[src/rtl/mem_access.sv]
// MEM pipeline stage: one req/ack data-memory access per instruction, load lane extraction and extension.
// Optional feature: define MEM_MISALIGN_CHECK_EN to suppress and flag misaligned accesses.
module mem_access #(
    parameter int unsigned TIMEOUT_CYCLES = 255
) (
    input  logic        clk,
    input  logic        rst,
    input  logic [63:0] inst_addr_i,
    input  logic        ren_i,
    input  logic        wen_i,
    input  logic [63:0] raddr_i,
    input  logic [63:0] waddr_i,
    input  logic [63:0] wdata_i,
    input  logic [7:0]  wmask_i,
    input  logic [2:0]  mem_funct3_i,
    input  logic [63:0] rd_wdata_i,
    input  logic [4:0]  rd_waddr_i,
    input  logic        reg_wen_i,
    output logic        dmem_req_o,
    output logic        dmem_we_o,
    output logic [63:0] dmem_addr_o,
    output logic [63:0] dmem_wdata_o,
    output logic [7:0]  dmem_wmask_o,
    input  logic        dmem_ack_i,
    input  logic [63:0] dmem_rdata_i,
    output logic        mem_hold_o,
    output logic        bus_err_o,
    output logic        misalign_o,
    output logic [63:0] inst_addr_o,
    output logic [63:0] rd_wdata_o,
    output logic [4:0]  rd_waddr_o,
    output logic        reg_wen_o
);
    typedef enum logic [1:0] {IDLE, BUSY, DONE} state_t;

    state_t      state_q, state_d;
    logic [63:0] addr_q, addr_d;
    logic [63:0] wdata_q, wdata_d;
    logic [7:0]  wmask_q, wmask_d;
    logic [2:0]  funct3_q, funct3_d;
    logic        we_q, we_d;
    logic        is_load_q, is_load_d;
    logic [63:0] rdata_q, rdata_d;
    logic [31:0] tmo_q, tmo_d;
    logic        bus_err_q, bus_err_d;

    logic        op_req;
    logic [63:0] req_addr;
    logic        misaligned;
    logic [63:0] lane;
    logic [63:0] load_ext;

    assign op_req   = ren_i | wen_i;
    assign req_addr = wen_i ? waddr_i : raddr_i;

`ifdef MEM_MISALIGN_CHECK_EN
    always_comb begin
        misaligned = 1'b0;
        case (mem_funct3_i[1:0])
            2'b01:   misaligned = req_addr[0];
            2'b10:   misaligned = |req_addr[1:0];
            2'b11:   misaligned = |req_addr[2:0];
            default: misaligned = 1'b0;
        endcase
    end
`else
    assign misaligned = 1'b0;
`endif

    // Bytes shifted in from above bit 63 are zero, so overhanging loads read zeros.
    assign lane = rdata_q >> {addr_q[2:0], 3'b000};

    always_comb begin
        load_ext = lane;
        case (funct3_q[1:0])
            2'b00:   load_ext = {{56{~funct3_q[2] & lane[7]}},  lane[7:0]};
            2'b01:   load_ext = {{48{~funct3_q[2] & lane[15]}}, lane[15:0]};
            2'b10:   load_ext = {{32{~funct3_q[2] & lane[31]}}, lane[31:0]};
            default: load_ext = lane;
        endcase
    end

    always_comb begin
        state_d   = state_q;
        addr_d    = addr_q;
        wdata_d   = wdata_q;
        wmask_d   = wmask_q;
        funct3_d  = funct3_q;
        we_d      = we_q;
        is_load_d = is_load_q;
        rdata_d   = rdata_q;
        tmo_d     = tmo_q;
        bus_err_d = 1'b0;
        case (state_q)
            IDLE: begin
                if (op_req && !misaligned) begin
                    state_d   = BUSY;
                    addr_d    = req_addr;
                    wdata_d   = wdata_i;
                    wmask_d   = wmask_i;
                    funct3_d  = mem_funct3_i;
                    we_d      = wen_i;
                    is_load_d = ren_i & ~wen_i;
                    tmo_d     = '0;
                end
            end
            BUSY: begin
                if (dmem_ack_i) begin
                    state_d = DONE;
                    rdata_d = dmem_rdata_i;
                end else if ((TIMEOUT_CYCLES != 0) && (tmo_q + 32'd1 == 32'(TIMEOUT_CYCLES))) begin
                    state_d   = DONE;
                    rdata_d   = '0;
                    bus_err_d = 1'b1;
                end else begin
                    tmo_d = tmo_q + 32'd1;
                end
            end
            DONE:    state_d = IDLE;
            default: state_d = IDLE;
        endcase
    end

    always_comb begin
        mem_hold_o  = 1'b0;
        misalign_o  = 1'b0;
        reg_wen_o   = reg_wen_i;
        rd_wdata_o  = rd_wdata_i;
        case (state_q)
            IDLE: begin
                mem_hold_o = op_req & ~misaligned;
                misalign_o = op_req & misaligned;
                reg_wen_o  = reg_wen_i & ~op_req;
            end
            BUSY: begin
                mem_hold_o = 1'b1;
                reg_wen_o  = 1'b0;
            end
            DONE: begin
                if (is_load_q) begin
                    rd_wdata_o = load_ext;
                end
            end
            default: begin
                reg_wen_o = 1'b0;
            end
        endcase
    end

    assign inst_addr_o  = inst_addr_i;
    assign rd_waddr_o   = rd_waddr_i;
    assign dmem_req_o   = (state_q == BUSY);
    assign dmem_we_o    = (state_q == BUSY) & we_q;
    assign dmem_addr_o  = {addr_q[63:3], 3'b000};
    assign dmem_wdata_o = wdata_q;
    assign dmem_wmask_o = wmask_q;
    assign bus_err_o    = bus_err_q;

    always_ff @(posedge clk) begin
        if (rst) begin
            state_q   <= IDLE;
            addr_q    <= '0;
            wdata_q   <= '0;
            wmask_q   <= '0;
            funct3_q  <= '0;
            we_q      <= 1'b0;
            is_load_q <= 1'b0;
            rdata_q   <= '0;
            tmo_q     <= '0;
            bus_err_q <= 1'b0;
        end else begin
            state_q   <= state_d;
            addr_q    <= addr_d;
            wdata_q   <= wdata_d;
            wmask_q   <= wmask_d;
            funct3_q  <= funct3_d;
            we_q      <= we_d;
            is_load_q <= is_load_d;
            rdata_q   <= rdata_d;
            tmo_q     <= tmo_d;
            bus_err_q <= bus_err_d;
        end
    end
endmodule
[config.mk]
export PLATFORM = asap7
export DESIGN_NAME = mem_access
export DESIGN_NICKNAME = d
export VERILOG_FILES = /design/src/rtl/mem_access.sv
export SDC_FILE = /design/constraint.sdc
export NUM_CORES = 1
export LEC_CHECK = 0
export ABC_AREA = 1
export ABC_CLOCK_PERIOD_IN_PS = 1535
export BUFFER_PORTS_ARGS = -buffer_cell BUFx2_ASAP7_75t_R
export CORE_ASPECT_RATIO = 1.1
export CORE_MARGIN = 1.2
export CORE_UTILIZATION = 55
export CORNER = WC
export CTS_CLUSTER_DIAMETER = 30
export DETAILED_ROUTE_END_ITERATION = 6
export GPL_TIMING_DRIVEN = 1
export HOLD_SLACK_MARGIN = 10.0
export PLACE_DENSITY = 0.86
export SYNTH_ARGS = -nofsm -noshare
export SYNTH_HDL_FRONTEND = slang
export SYNTH_SLANG_ARGS = --single-unit
[constraint.sdc]
# times in ps, capacitances in fF
create_clock -name clk -period 1535 [get_ports clk]
set_input_delay 230.25 -clock clk [delete_from_list [all_inputs] [get_ports clk]]
set_output_delay 230.25 -clock clk [all_outputs]
set_load 0.5 [all_outputs]
==> results of run 1 <==
## sequential cells by signal (all words and copies together), names as in the netlist
name	cells
bus_err_o	1
tmo_q	32
addr_q	64
is_load_q	1
dmem_wdata_o	64
we_q	1
funct3_q	3
dmem_wmask_o	8
rdata_q	64
state_q	2
## worst max-delay path by stage
stage,start,end,slack [ps],depth (start not counted)
detailed placement,addr_q[0]$_SDFFE_PP0P_,rd_wdata_o[54],352,12
global placement,addr_q[0]$_SDFFE_PP0P_,rd_wdata_o[58],367,12
CTS,addr_q[0]$_SDFFE_PP0P_,rd_wdata_o[54],218,12
floorplan,addr_q[0]$_SDFFE_PP0P_,rd_wdata_o[33],750,10
global route,addr_q[0]$_SDFFE_PP0P_,rd_wdata_o[59],171,12
finish,addr_q[0]$_SDFFE_PP0P_,rd_wdata_o[54],206,12
## kinds of logic after synthesis
kind of cell | share of synthesized area (%)
flops | 28.9
other cells | 0.0180
buf+inv | 14.8
simple gates | 20.6
xor+xnor | 0.397
compound gates | 35.4
## metal layers
layer | vias to the layer above | track usage, % | share of wire, %
M7 | - | 0 | 0
M6 | 4 | 0.680 | 0.48
M5 | 40 | 7.38 | 10
M4 | 475 | 4.83 | 13
M3 | 1518 | 26.4 | 44
M2 | 10100 | 28.8 | 33
M1 | 7492 | - | -
## cell usage after synthesis
master / instances / area [um^2]
OA21x2: 323 / 33.0
AOI22x1: 44 / 6.42
INVx1: 314 / 13.7
OA211x2: 11 / 1.28
AO221x1: 6 / 0.875
NOR2x2: 3 / 0.437
AND3x1: 28 / 2.45
BUFx6f: 3 / 0.437
NAND2x1: 169 / 14.8
TIELOx1: 1 / 0.0437
AO32x1: 1 / 0.117
AOI21x1: 111 / 12.9
OAI22x1: 3 / 0.437
INVx2: 1 / 0.0583
BUFx5: 1 / 0.117
NAND3x1: 40 / 6.42
OR3x1: 11 / 0.962
DFFHQNx1: 240 / 70.0
NOR2x1: 142 / 12.4
NAND2x2: 5 / 0.729
AND2x2: 106 / 9.27
BUFx3: 5 / 0.437
XOR2x2: 6 / 0.962
OAI21x1: 115 / 13.4
OR2x2: 13 / 1.14
BUFx4: 5 / 0.510
NOR3x1: 8 / 1.28
BUFx2: 270 / 19.7
AO21x1: 174 / 15.2
BUFx4f: 7 / 0.816
OA22x2: 14 / 2.04
## per-stage QoR
step	cells	utilization (%)	total power (uW)	area [um^2]
6_report	2640	63.6	412	274
3_3_place_gp	2612	62.0	290	267
5_1_grt	2640	63.6	424	274
4_1_cts	2640	63.6	413	274
3_5_place_dp	2612	62.0	291	267
2_1_floorplan	2183	-	266	243
## where the power goes
group | switching (uW) | internal (uW) | leakage, uW | total [uW]
clock | 54.2 | 70.5 | 0.146 | 125
combinational | 57.7 | 58.5 | 2.53 | 119
sequential | 5.76 | 162 | 0.658 | 169
total | 118 | 291 | 3.34 | 412
## cells in the final DEF (no fill, tap or decap), types with 28 or more instances in the layout
cell type  count
AND3x1        28
OA21x2       323
BUFx2        552
NOR2x1       142
AOI22x1       44
AND2x2       106
INVx1        307
OAI21x1      115
AO21x1       174
NAND2x1      169
NAND3x1       40
DFFHQNx1     237
AOI21x1      111
## layout make-up
class	instances	area share, %
Clock buffer	24	2.36
Clock inverter	4	0.234
Inverter	315	5.12
Multi-Input combinational cell	1333	49.9
Sequential cell	240	25.6
Tap cell	160	1.70
Tie cell	4	0.0639
Timing Repair Buffer	560	15.1
## tightest hold or removal path: stages (launching register included)
cell and delay, ps:
DFFHQNx1 71, INVx1 17, OAI21x1 13, AOI21x1 12
==> metrics.txt, run 1 <==
Reg area 70.0 um^2; M3 WL 2930 um; CP endpoint kind output port; hold_buf cts 0; crit path max-delay cell type DFFHQNx3; average wire per standard cell 2.52 um; cell repeated most along the worst path NAND2x1; period utilization 86.6%; delay-heaviest family, CP simple AND/OR/NAND/NOR gates; Detailed Route WL 6650 um; PortBufs 538; fin worst setup slack 206 ps; Max Fclk 752 MHz; Setup-failing EPs final 0; maximum vdd drop 1.02 mV; WHS Path Cells 3; MaxCap Viol Count 0; setup TNS 0 ps; RSZ-0062 raised after global routing false; Slew Limit Fails 0; fillers 2,312; Routed M4 length 838 um; Die H 24.4 um; Mean Syn Cell Area 0.111 um^2; DRT M2 WL 2170 um; Post-CTS Setup Repair Bufs 0; Clock Tree Buf Depth 3; area grow syn2layout 13.0%; GPL Wtd Cong 0.653; post-synth cell types 31; Min Hold Slack 93.3 ps; antenna cells 0; pin count of the biggest net entering global routing 89; GRT Total Usage 13.8%; final hold vios 0; largest fanout on the critical path 35; worst-margin pin slew 296 ps; status completed; Clk pin slew, worst setup/hold paths 23 ps; vias in the first global route 18,100; Routed Antenna Nets 0; clk sinks 240; hold endpoint rdata_q[7]$_SDFFE_PP0P_; Critical Path RT 1305 ps; initial core utilization 56.3%; Rows 80; Crit Path Class register to output port; Pwr Density 1510 mW/mm^2; element type at the critical path start register; Final HPWL DP 5290 um; first-pass GRT wire length 9780 um; H-tree depth 1; worst flop-to-flop path startpoint tmo_q[0]$_SDFFE_PP0P_; Die Wd 22.4 um; grt ovf 0; Syn Std Cell Area 242 um^2; hold path startpoint rdata_q[7]$_SDFFE_PP0P_; critical path cell sequence INVx2 > OA21x2 > AO21x1 > NAND2x1 > NAND2x1 > AO21x1 > NAND2x1 > NAND2x1 > NOR2x1 > BUFx2 > AOI22x1 > BUFx2; capture point of the worst reg-to-reg path tmo_q[15]$_SDFFE_PP0P_; post-CTS sizing 0; leakage power 3.34 uW; Multi-input gate area 137 um^2; clock skew 11.3 ps; fin crit period 1329 ps; clock latency on the worst-skew pair 121 ps; crit path DAT 1099 ps; sequential share of the synthesized area 28.9%; pre-CTS WS 352 ps; DR vias 19,600; synthesized instance count 2,180; clock root buffer BUFx8; reg2reg path depth 13; share of post-route cells with drive strength above 1 43.5%; Num CTS Buffers 16; CP max stage delay 162 ps; relative slew slack 7.64%; DR iter-0 viols 494; DRC 0; # IOs 681; Final nets 2,876; Core Area 430 um^2; CTS tree built; synthesized flop and latch total 240; R2R Setup Slk 667 ps; vias per cell 7.42; DR pass1 iterations 4; CP bufs+invs 3; Synth Warn # 1; Min-Delay Path Class register to register; Die ar. 547 um^2
Power figures use the tool's default switching activity.
==> inputs of run 2 (changes only) <==
--- a/config.mk
+++ b/config.mk
@@ -6,17 +6,17 @@
 export NUM_CORES = 1
 export LEC_CHECK = 0
 export ABC_AREA = 1
-export ABC_CLOCK_PERIOD_IN_PS = 1535
+export ABC_CLOCK_PERIOD_IN_PS = 1520
 export BUFFER_PORTS_ARGS = -buffer_cell BUFx2_ASAP7_75t_R
 export CORE_ASPECT_RATIO = 1.1
 export CORE_MARGIN = 1.2
-export CORE_UTILIZATION = 55
+export CORE_UTILIZATION = 52
 export CORNER = WC
 export CTS_CLUSTER_DIAMETER = 30
 export DETAILED_ROUTE_END_ITERATION = 6
 export GPL_TIMING_DRIVEN = 1
 export HOLD_SLACK_MARGIN = 10.0
-export PLACE_DENSITY = 0.86
+export PLACE_DENSITY = 0.82
 export SYNTH_ARGS = -nofsm -noshare
 export SYNTH_HDL_FRONTEND = slang
 export SYNTH_SLANG_ARGS = --single-unit
==> constraint.sdc (replaced) <==
# times in ps, capacitances in fF
create_clock -name clk -period 1520 [get_ports clk]
set_input_delay 228 -clock clk [delete_from_list [all_inputs] [get_ports clk]]
set_output_delay 228 -clock clk [all_outputs]
set_load 0.5 [all_outputs]
==> run 2 against run 1 <==
Against the previous run: global-route usage down 0.64 points; wire length down 0.38%; critical path depth down 1; sequential share of layout area about the same; flip-flop and latch count unchanged; first-iteration DRC count down 33%; largest cell class unchanged; setup slack better by 9.7 ps; sequential power about the same; die area up 5.2%; combinational power about the same; clock-buffer cell count down 1.
==> metrics.txt, run 2 (synthesis gave the netlist of run 1 again) <==
fin crit period 1304 ps; # IOs 681 (unchanged); grt ovf 0 (unchanged); clk sinks 240 (unchanged); critical path cell sequence INVx1 > AND3x1 > BUFx2 > INVx3 > AO21x1 > NAND2x1 > NAND2x1 > NOR2x1 > BUFx2 > AOI22x1 > BUFx2; GRT Total Usage 13.1% (-0.64 points); CP bufs+invs 5 (+2); PortBufs 538 (unchanged); DR pass1 iterations 4 (unchanged); status completed; crit path DAT 1076 ps (-22 ps); Num CTS Buffers 16 (unchanged); WHS Path Cells 3 (unchanged); R2R Setup Slk 678 ps (+11 ps); Die ar. 576 um^2 (+5.2%); Crit Path Class register to output port; Core Area 460 um^2 (+6.8%); worst-margin pin slew 284 ps (-11.8 ps); GPL Wtd Cong 0.639 (-2.1%); RSZ-0062 raised after global routing false; Setup-failing EPs final 0 (unchanged); maximum vdd drop 1.12 mV (+10%); Final nets 2,878 (+0.070%); Max Fclk 767 MHz; DR vias 19,500 (-0.23%); Multi-input gate area 137 um^2 (unchanged); hold endpoint rdata_q[7]$_SDFFE_PP0P_; DR iter-0 viols 331 (-33%); Post-CTS Setup Repair Bufs 0 (unchanged); MaxCap Viol Count 0 (unchanged); H-tree depth 1 (unchanged); clock skew 13.5 ps (+2.13 ps); vias in the first global route 18,200 (+0.32%); Detailed Route WL 6620 um (-0.38%); vias per cell 7.38 (-0.46%); fillers 2,474 (+7.0%); clock latency on the worst-skew pair 123 ps (+2 ps); clock root buffer BUFx8; final hold vios 0 (unchanged); Final HPWL DP 5280 um (-0.25%); first-pass GRT wire length 9780 um (about the same); average wire per standard cell 2.50 um (-0.60%); CTS tree built; capture point of the worst reg-to-reg path tmo_q[15]$_SDFFE_PP0P_; pre-CTS WS 356 ps (+4.18 ps); post-CTS sizing 0 (unchanged); reg2reg path depth 15 (+2); Clock Tree Buf Depth 3 (unchanged); relative slew slack 11.3% (+3.7 points); Slew Limit Fails 0 (unchanged); crit path max-delay cell type BUFx2; initial core utilization 52.7% (-3.6 points); design area 274 um^2 (+0.13%); Finished Layout Cells 2,646 (+0.23%); Critical Path RT 1292 ps (-13 ps); Power Total 415 uW (+0.67%); Die H 25.0 um (+2.6%); element type at the critical path start register; hold_buf cts 0 (unchanged); fin worst setup slack 216 ps (+9.73 ps); setup TNS 0 ps (unchanged); largest fanout on the critical path 34 (-2.9%); Min-Delay Path Class register to register; cell repeated most along the worst path BUFx2; hold path startpoint rdata_q[7]$_SDFFE_PP0P_; pin count of the biggest net entering global routing 90 (+1.1%); Routed Antenna Nets 0 (unchanged); DRC 0 (unchanged); antenna cells 0 (unchanged); delay-heaviest family, CP buffers and inverters; most frequent cells in the layout BUFx2, OA21x2, INVx1, DFFHQNx1, AO21x1; most common cell after layout, fill and taps aside BUFx2; Clk pin slew, worst setup/hold paths 22 ps (about the same); leakage power 3.34 uW (about the same); Die Wd 23.0 um (+2.5%); Pwr Density 1510 mW/mm^2 (+0.54%); Area after DPL 267 um^2 (+0.14%); Rows 83 (+3.8%); CP max stage delay 126 ps (-36 ps); area grow syn2layout 13.1%; placed cell count 2,620 (+0.31%); worst flop-to-flop path startpoint tmo_q[0]$_SDFFE_PP0P_; CP endpoint kind output port; Reg area 70.0 um^2 (unchanged); period utilization 85.8%; share of post-route cells with drive strength above 1 43.5% (unchanged)
run 2: changes by cell type in the layout (fill, tap and decap cells not counted), sizes merged:
cell	previous run	this run
BUF	584	585
CKINVDC	1	2
INV	318	316
run 2: per-layer routing:
metal	wire length (um)	vias to the layer above	part of all wire (%)	GRT usage, %
M1	-	7494	-	-
M2	2220	10200	33	27.7
M3	3060	1356	46	26.4
M4	774	484	12	4.17
M5	532	34	8.0	5.35
M6	34	4	0.51	0.676
M7	0	-	0	0
run 2: worst max path at each step:
stage / start / end / slack (ps) / cells after the start
finish: state_q[1]$_SDFFE_PP0P_ / rd_wdata_o[54] / 216 / 11
global placement: state_q[1]$_SDFFE_PP0P_ / rd_wdata_o[49] / 374 / 11
CTS: state_q[1]$_SDFFE_PP0P_ / rd_wdata_o[54] / 223 / 11
detailed placement: state_q[1]$_SDFFE_PP0P_ / rd_wdata_o[54] / 356 / 11
global route: state_q[1]$_SDFFE_PP0P_ / rd_wdata_o[61] / 171 / 11
floorplan: addr_q[0]$_SDFFE_PP0P_ / rd_wdata_o[33] / 738 / 10
run 2: power breakdown:
part           internal (uW)  leakage, uW  switching, uW  total [uW]
combinational           59.0         2.54           58.8         120
clock                   70.1        0.143           54.5         125
sequential               164        0.658           5.36         170
total                    293         3.34            119         415
run 2: metrics by stage:
step | utilization [%] | hold WS [ps]
floorplan | - | 90.8
global placement | 58.1 | 94.0
detailed placement | 58.1 | 94.0
CTS | 59.6 | 94.1
global route | 59.6 | 99.1
finish | 59.6 | 95.0
run 2: worst reg2reg max path, stage by stage (launching register included):
cell	delay [ps]
DFFHQNx1	107
NOR2x2	50
NAND2x2	43
NOR2x1	51
NAND2x2	50
INVx2	32
NAND2x1	38
NAND2x1	27
NAND2x1	32
NOR2x1	23
NAND2x1	23
NOR2x1	22
AOI21x1	112
BUFx2	130
OAI21x1	45
AOI21x1	23
run 2: final cells by class:
type | count | share of cell area (%)
inverter | 315 | 5.11
clock buffer | 23 | 2.32
multi-input combinational | 1333 | 49.8
tap | 166 | 1.77
timing repair buffer | 562 | 15.1
clock inverter | 3 | 0.271
sequential | 240 | 25.5
tie | 4 | 0.0638
